File: config.mk
export PLATFORM = asap7
export DESIGN_NAME = serial_adder
export DESIGN_NICKNAME = d
export VERILOG_FILES = /design/src/rtl/serial_adder.sv
export SDC_FILE = /design/constraint.sdc
export NUM_CORES = 1
export LEC_CHECK = 0
export BUFFER_PORTS_ARGS = -buffer_cell BUFx3_ASAP7_75t_R
export CAP_MARGIN = 15
export CORE_MARGIN = 1
export CORE_UTILIZATION = 63
export CORNER = TC
export CTS_BUF_LIST = BUFx8_ASAP7_75t_R
export DETAILED_ROUTE_END_ITERATION = 6
export PLACE_DENSITY = 0.88
export SYNTH_ARGS = -nofsm -noshare
export SYNTH_HDL_FRONTEND = slang
export SYNTH_SLANG_ARGS = --single-unit
File: constraint.sdc
# times in ps, capacitances in fF
create_clock -name clk -period 570 [get_ports clk]
set_input_delay 57 -clock clk [delete_from_list [all_inputs] [get_ports clk]]
set_output_delay 57 -clock clk [all_outputs]
set_load 1 [all_outputs]
File: src/rtl/serial_adder.sv
// serial_adder: bit-serial LSB-first adder computing a + b + cin over WIDTH cycles
module serial_adder #(
    parameter int WIDTH = 8,
    parameter int CNT_W = 6
) (
    input  logic             clk,
    input  logic             rst,
    input  logic             start,
    input  logic [WIDTH-1:0] a,
    input  logic [WIDTH-1:0] b,
    input  logic             cin,
    output logic             busy,
    output logic             done,
    output logic [WIDTH-1:0] sum,
    output logic             cout
);
    typedef enum logic [1:0] {IDLE, RUN, DONE} state_t;
    state_t           state, state_n;
    logic [WIDTH-1:0] sa, sb, sr, sr_n;
    logic [CNT_W-1:0] cnt;
    logic             carry, carry_n, s, last;

    // full-adder cell on the current LSBs, result bit shifted in at the MSB, next state
    always_comb begin
        s       = sa[0] ^ sb[0] ^ carry;
        carry_n = (sa[0] & sb[0]) | (carry & (sa[0] ^ sb[0]));
        sr_n    = WIDTH'({s, sr} >> 1);
        last    = cnt == CNT_W'(WIDTH - 1);
        state_n = state == RUN ? (last ? DONE : RUN) : (start ? RUN : IDLE);
    end

    // state register, operand shifters, carry FF and result capture on the final bit
    always_ff @(posedge clk) begin
        if (rst) begin
            state <= IDLE;
            sa    <= '0;
            sb    <= '0;
            sr    <= '0;
            cnt   <= '0;
            carry <= 1'b0;
            sum   <= '0;
            cout  <= 1'b0;
        end else begin
            state <= state_n;
            if (state != RUN && start) begin
                sa    <= a;
                sb    <= b;
                carry <= cin;
                cnt   <= '0;
            end else if (state == RUN) begin
                sa    <= sa >> 1;
                sb    <= sb >> 1;
                sr    <= sr_n;
                carry <= carry_n;
                cnt   <= cnt + CNT_W'(1);
                if (last) begin
                    sum  <= sr_n;
                    cout <= carry_n;
                end
            end
        end
    end

    assign busy = state == RUN;
    assign done = state == DONE;
endmodule
Word-level counts from Yosys, hierarchy flattened
Cells that the tools add are included.

Register bits: 42. Bits of input ports: 20. Output and inout bits: 11. Word-level logic and storage cells: 33.

Add/sub/neg operators: 1. Eq/ne operators: 4. Multiplexer cells: 9. Bitwise logic cells: 6. Reduce and logical (&&, ||, !) cells: 5.

Operator list (number): $mux W8 (4); $add A6 B1 Y6 const B (1); $eq A6 B3 Y1 const B (1); $mux W2 (2); $mux W1 (3); $reduce_and A3 Y1 (1); $and A1 B1 Y1 (2); $eq A2 B1 Y1 const B (1); $eq A2 B2 Y1 const B (1); $ne A2 B1 Y1 const B (1); $reduce_and A2 Y1 (1); $reduce_bool A2 Y1 (1); $reduce_or A2 Y1 (1); $xor A1 B1 Y1 (2); $logic_and A1 B1 Y1 (1); $not A1 Y1 (1); $or A1 B1 Y1 (1).

Depth between registers and ports, before layout
Word-level depth: 5. Mapped depth: 5. Mapped depth without buffers: 5.

Worst setup path after synthesis
OpenSTA, ideal clock, no wires.

Path kind: reg2out. From: reg state[0]. To: out busy. Arrival time: 160.8 ps. Required time: 513.0 ps. Setup slack: 352.2 ps. Stages on the path, launching flop included: 5. Buffers on the path: 1. Path through: DFFHQNx1 -> INVx3 -> NAND2x2 -> INVx2 -> BUFx6f.

Word-level cells in the longest chain between the ends: 1.

Ends and longest elaborated chain: start, declared (RTL line 18) `state_t state, state_n;`; start signal, assigned (RTL line 44) `state <= state_n;`; $eq A2 B1 Y1 (RTL line 64) `assign busy = state == RUN;`; end, declared (RTL line 12) `output logic busy,`.

No other way between the ends.

Final worst setup path
From: reg state[1]. To: out busy.

Same word-level chain as after synthesis.

==> results.py <==
metrics = {
    "run_status": {
        "result_of_the_run": "finished, final reports clean",
    },
    "power_and_ir_drop": {
        "power.ir.vdd_worst_mv": 2.32,
        "sw_frac_of_total": 0.226,
        "cellLeakagePower_nw": 26.6,
        "comb_power_share": 0.122,
        "power_per_cell_area_nw_per_um2": 6050,
        "clock_power_frac": 0.377,
        "seqPwrFrac": 0.501,
        "power.switching_mw": 0.0421,
        "internal_power_mw": 0.144,
    },
    "routing": {
        "viasPerCell": 6.77,
        "drtPass1Iterations": 2,
        "drc_errors_left": 0,
        "antenna_violating_nets_post_route": 0,
        "finalWirelength_um": 431,
        "initialDrtViolationCount": 54,
        "avgRoutedWirePerCell_um": 1.66,
        "route.vias.total": 1761,
    },
    "run": {
        "timing.max_cap.violations": 0,
    },
    "critical_path": {
        "crit_type": "flop to output port",
        "reg2reg_slack_ps": 278,
        "arrival_ps": 306,
        "critical_path.startpoint_type": "flop",
        "worstPathRequired_ps": 513,
        "cp_max_fanout": 27,
        "regToRegStartpoint": "state[1]$_SDFF_PP0_",
        "worst_setup_ep_type": "output port",
        "worst_setup_path_startpoint": "state[1]$_SDFF_PP0_",
    },
    "sta": {
        "tightest_slew_ps": 110,
        "final-max-slew-violation-count": 0,
        "layout_worst_path_cycle_share": 0.636,
        "skew_ps": 2.68,
        "postLayoutSetupSlackWorst_ps": 207,
        "final_hold_viols": 0,
        "slew_headroom": 0.656,
        "grt_setup_unrepaired": "false",
        "finalCriticalPeriod_ps": 363,
        "max_clock_freq_mhz": 2760,
        "setup-violations-final": 0,
        "setup-tns-final_ps": 0,
    },
    "place": {
        "final_hpwl_dp_um": 304,
        "gp_congestion": 0.507,
        "dpl_cell_area_um2": 29.5,
        "place.port_buffers": 30,
        "place_inst": 252,
        "post-place-ws_ps": 264,
    },
    "layout": {
        "drive_above_1_share": 0.388,
        "utilization": 0.764,
        "syn2layout_area_growth_pct": 15.0,
        "final.fill_count": 199,
        "diodes": 0,
        "final_net_count": 234,
        "fin_area_um2": 30.7,
        "fin_cells": 260,
    },
    "synthesis": {
        "ys_top_cells_by_area": "DFFHQNx1, OA211x2, AOI211x1",
        "yosys_most_used_dff": "DFFHQNx1",
        "synth-seq-cells": 41,
        "synth-warning-count": 1,
        "syn-num-nets": 211,
        "cell_area_after_synthesis_um2": 26.7,
        "share_of_the_yosys_chip_area_belonging_to_registers": 0.447,
        "netlist-cell-type-count": 26,
        "most_common_cell_in_the_synthesized_netlist": "DFFHQNx1",
        "postSynthAreaPerCell_um2": 0.141,
        "synth_commonest_cells": "DFFHQNx1, OA211x2, INVx1",
        "synth_largest_area_cell": "DFFHQNx1",
        "postSynthCellCount": 190,
        "postSynth.asyncResetShare": 0,
        "synth_top_area_frac": 0.447,
    },
    "global_route": {
        "grt_first_pass_wirelength_um": 747,
        "grt.m4_usage": 0.0334,
        "grt_pass1_vias": 1711,
        "grt_util_all_layers": 0.0828,
        "grt_max_degree": 37,
        "grt_util_m2": 0.178,
        "m3_usage": 0.159,
        "global_route.overflow_total": 0,
        "global_route.peak_usage_layer": "M2",
    },
    "floorplan": {
        "start_util": 0.664,
        "num_rows": 23,
        "overall_die_area_um2": 72.5,
        "fp.coreArea_um2": 40.2,
        "die-width_um": 8.51,
        "io_pins": 31,
        "floorplan.die.height_um": 8.51,
    },
    "cts": {
        "clk_path_buf_depth": 2,
        "cts-root-buf": "BUFx8",
        "cts_tree": "built",
        "cts.sinks": 41,
        "numCtsBuffers": 5,
        "ctsHoldBuffers": 0,
        "cts.htree.levels": 2,
        "clock_latency_at_the_later_pin_of_the_worst_skew_pair_ps": 48,
        "postCtsSetupBuffers": 0,
        "postCtsResizedCells": 0,
        "cts.clk_slew.worst_paths_ps": 16,
    },
    "min_path": {
        "min-delay-start": "rst",
        "hold_wc_path_type": "primary input to flop",
    },
}
==> area by class of cell <==
class	instances	area [um^2]	area share
Timing Repair Buffer	30	2.62	0.0853
Multi-Input combinational cell	109	12.3	0.401
Inverter	26	1.21	0.0394
Clock buffer	7	1.22	0.0398
Tap cell	46	1.34	0.0436
Sequential cell	41	12.0	0.389
Clock inverter	1	0.0583	0.00190
==> flip-flops by register name, summed over array words and instances (netlist names) <==
signal  flops
sa          8
state       2
sr          7
carry       1
sb          8
sum         8
cnt         6
cout        1
==> cell usage in the layout (no fill, tap or decap) <==
cell type | synthesis | layout
OR3x1 | 1 | 1
AND2x2 | 3 | 3
AOI211x1 | 15 | 15
BUFx8 | 0 | 7
AO21x1 | 18 | 18
INVx2 | 1 | 2
NOR2x1 | 3 | 3
NAND2x2 | 1 | 1
OR2x2 | 1 | 1
FAx1 | 1 | 1
AND4x2 | 1 | 1
AOI21x1 | 1 | 1
OA211x2 | 33 | 33
INVx1 | 23 | 23
OAI21x1 | 3 | 3
XNOR2x2 | 2 | 2
OR5x1 | 1 | 1
INVx3 | 2 | 2
NAND2x1 | 17 | 17
DFFHQNx1 | 41 | 41
BUFx3 | 2 | 30
AND3x2 | 1 | 1
OR4x1 | 1 | 1
AND3x1 | 6 | 6
==> critical path, stage by stage, from the launching register on <==
cell	delay, ps
DFFHQNx1	87
NAND2x2	66
INVx2	61
BUFx3	37
==> per-stage QoR <==
stage	total power [mW]	hold slack, ps
floorplan	0.114	55.4
finish	0.186	40.2
global route	0.190	40.4
CTS	0.186	40.3
global placement	0.118	56.4
detailed placement	0.118	57.5
==> cell families (layout without fill, tap and decap cells) <==
logic type / count (synthesis) / after routing / share of synthesized area
AO/OA/AOI/OAI: 70 / 70 / 0.318
XOR/XNOR: 2 / 2 / 0.0120
buffers and inverters: 40 / 64 / 0.0916
flip-flops: 41 / 41 / 0.447
adder cells (fa/ha/maj): 1 / 1 / 0.00763
AND/OR/NAND/NOR: 36 / 36 / 0.123
==> power by group through the flow <==
stage | Combinational, mW | Clock, mW | Sequential, mW
6_report | 0.0226 | 0.0701 | 0.0932
5_1_grt | 0.0238 | 0.0728 | 0.0934
4_1_cts | 0.0227 | 0.0705 | 0.0933
3_5_place_dp | 0.0224 | 0 | 0.0959
3_3_place_gp | 0.0220 | 0 | 0.0958
2_1_floorplan | 0.0188 | 0 | 0.0956
==> metal layers <==
layer / wire length, um / vias up
M1: - / 706
M2: 157 / 934
M3: 212 / 96
M4: 39 / 25
M5: 21 / 0
M6: 0 / 0
M7: 0 / -
==> path summary, 6_finish.rpt <==
kind,depth (start not counted),end
worst max register to register,4,cnt[0]$_SDFFE_PP0P_
worst min register to register,1,sa[4]$_SDFFE_PP0P_
worst max-delay path,3,busy
worst min-delay path,2,sb[1]$_SDFFE_PP0P_
(Power assumes the default switching activity.)
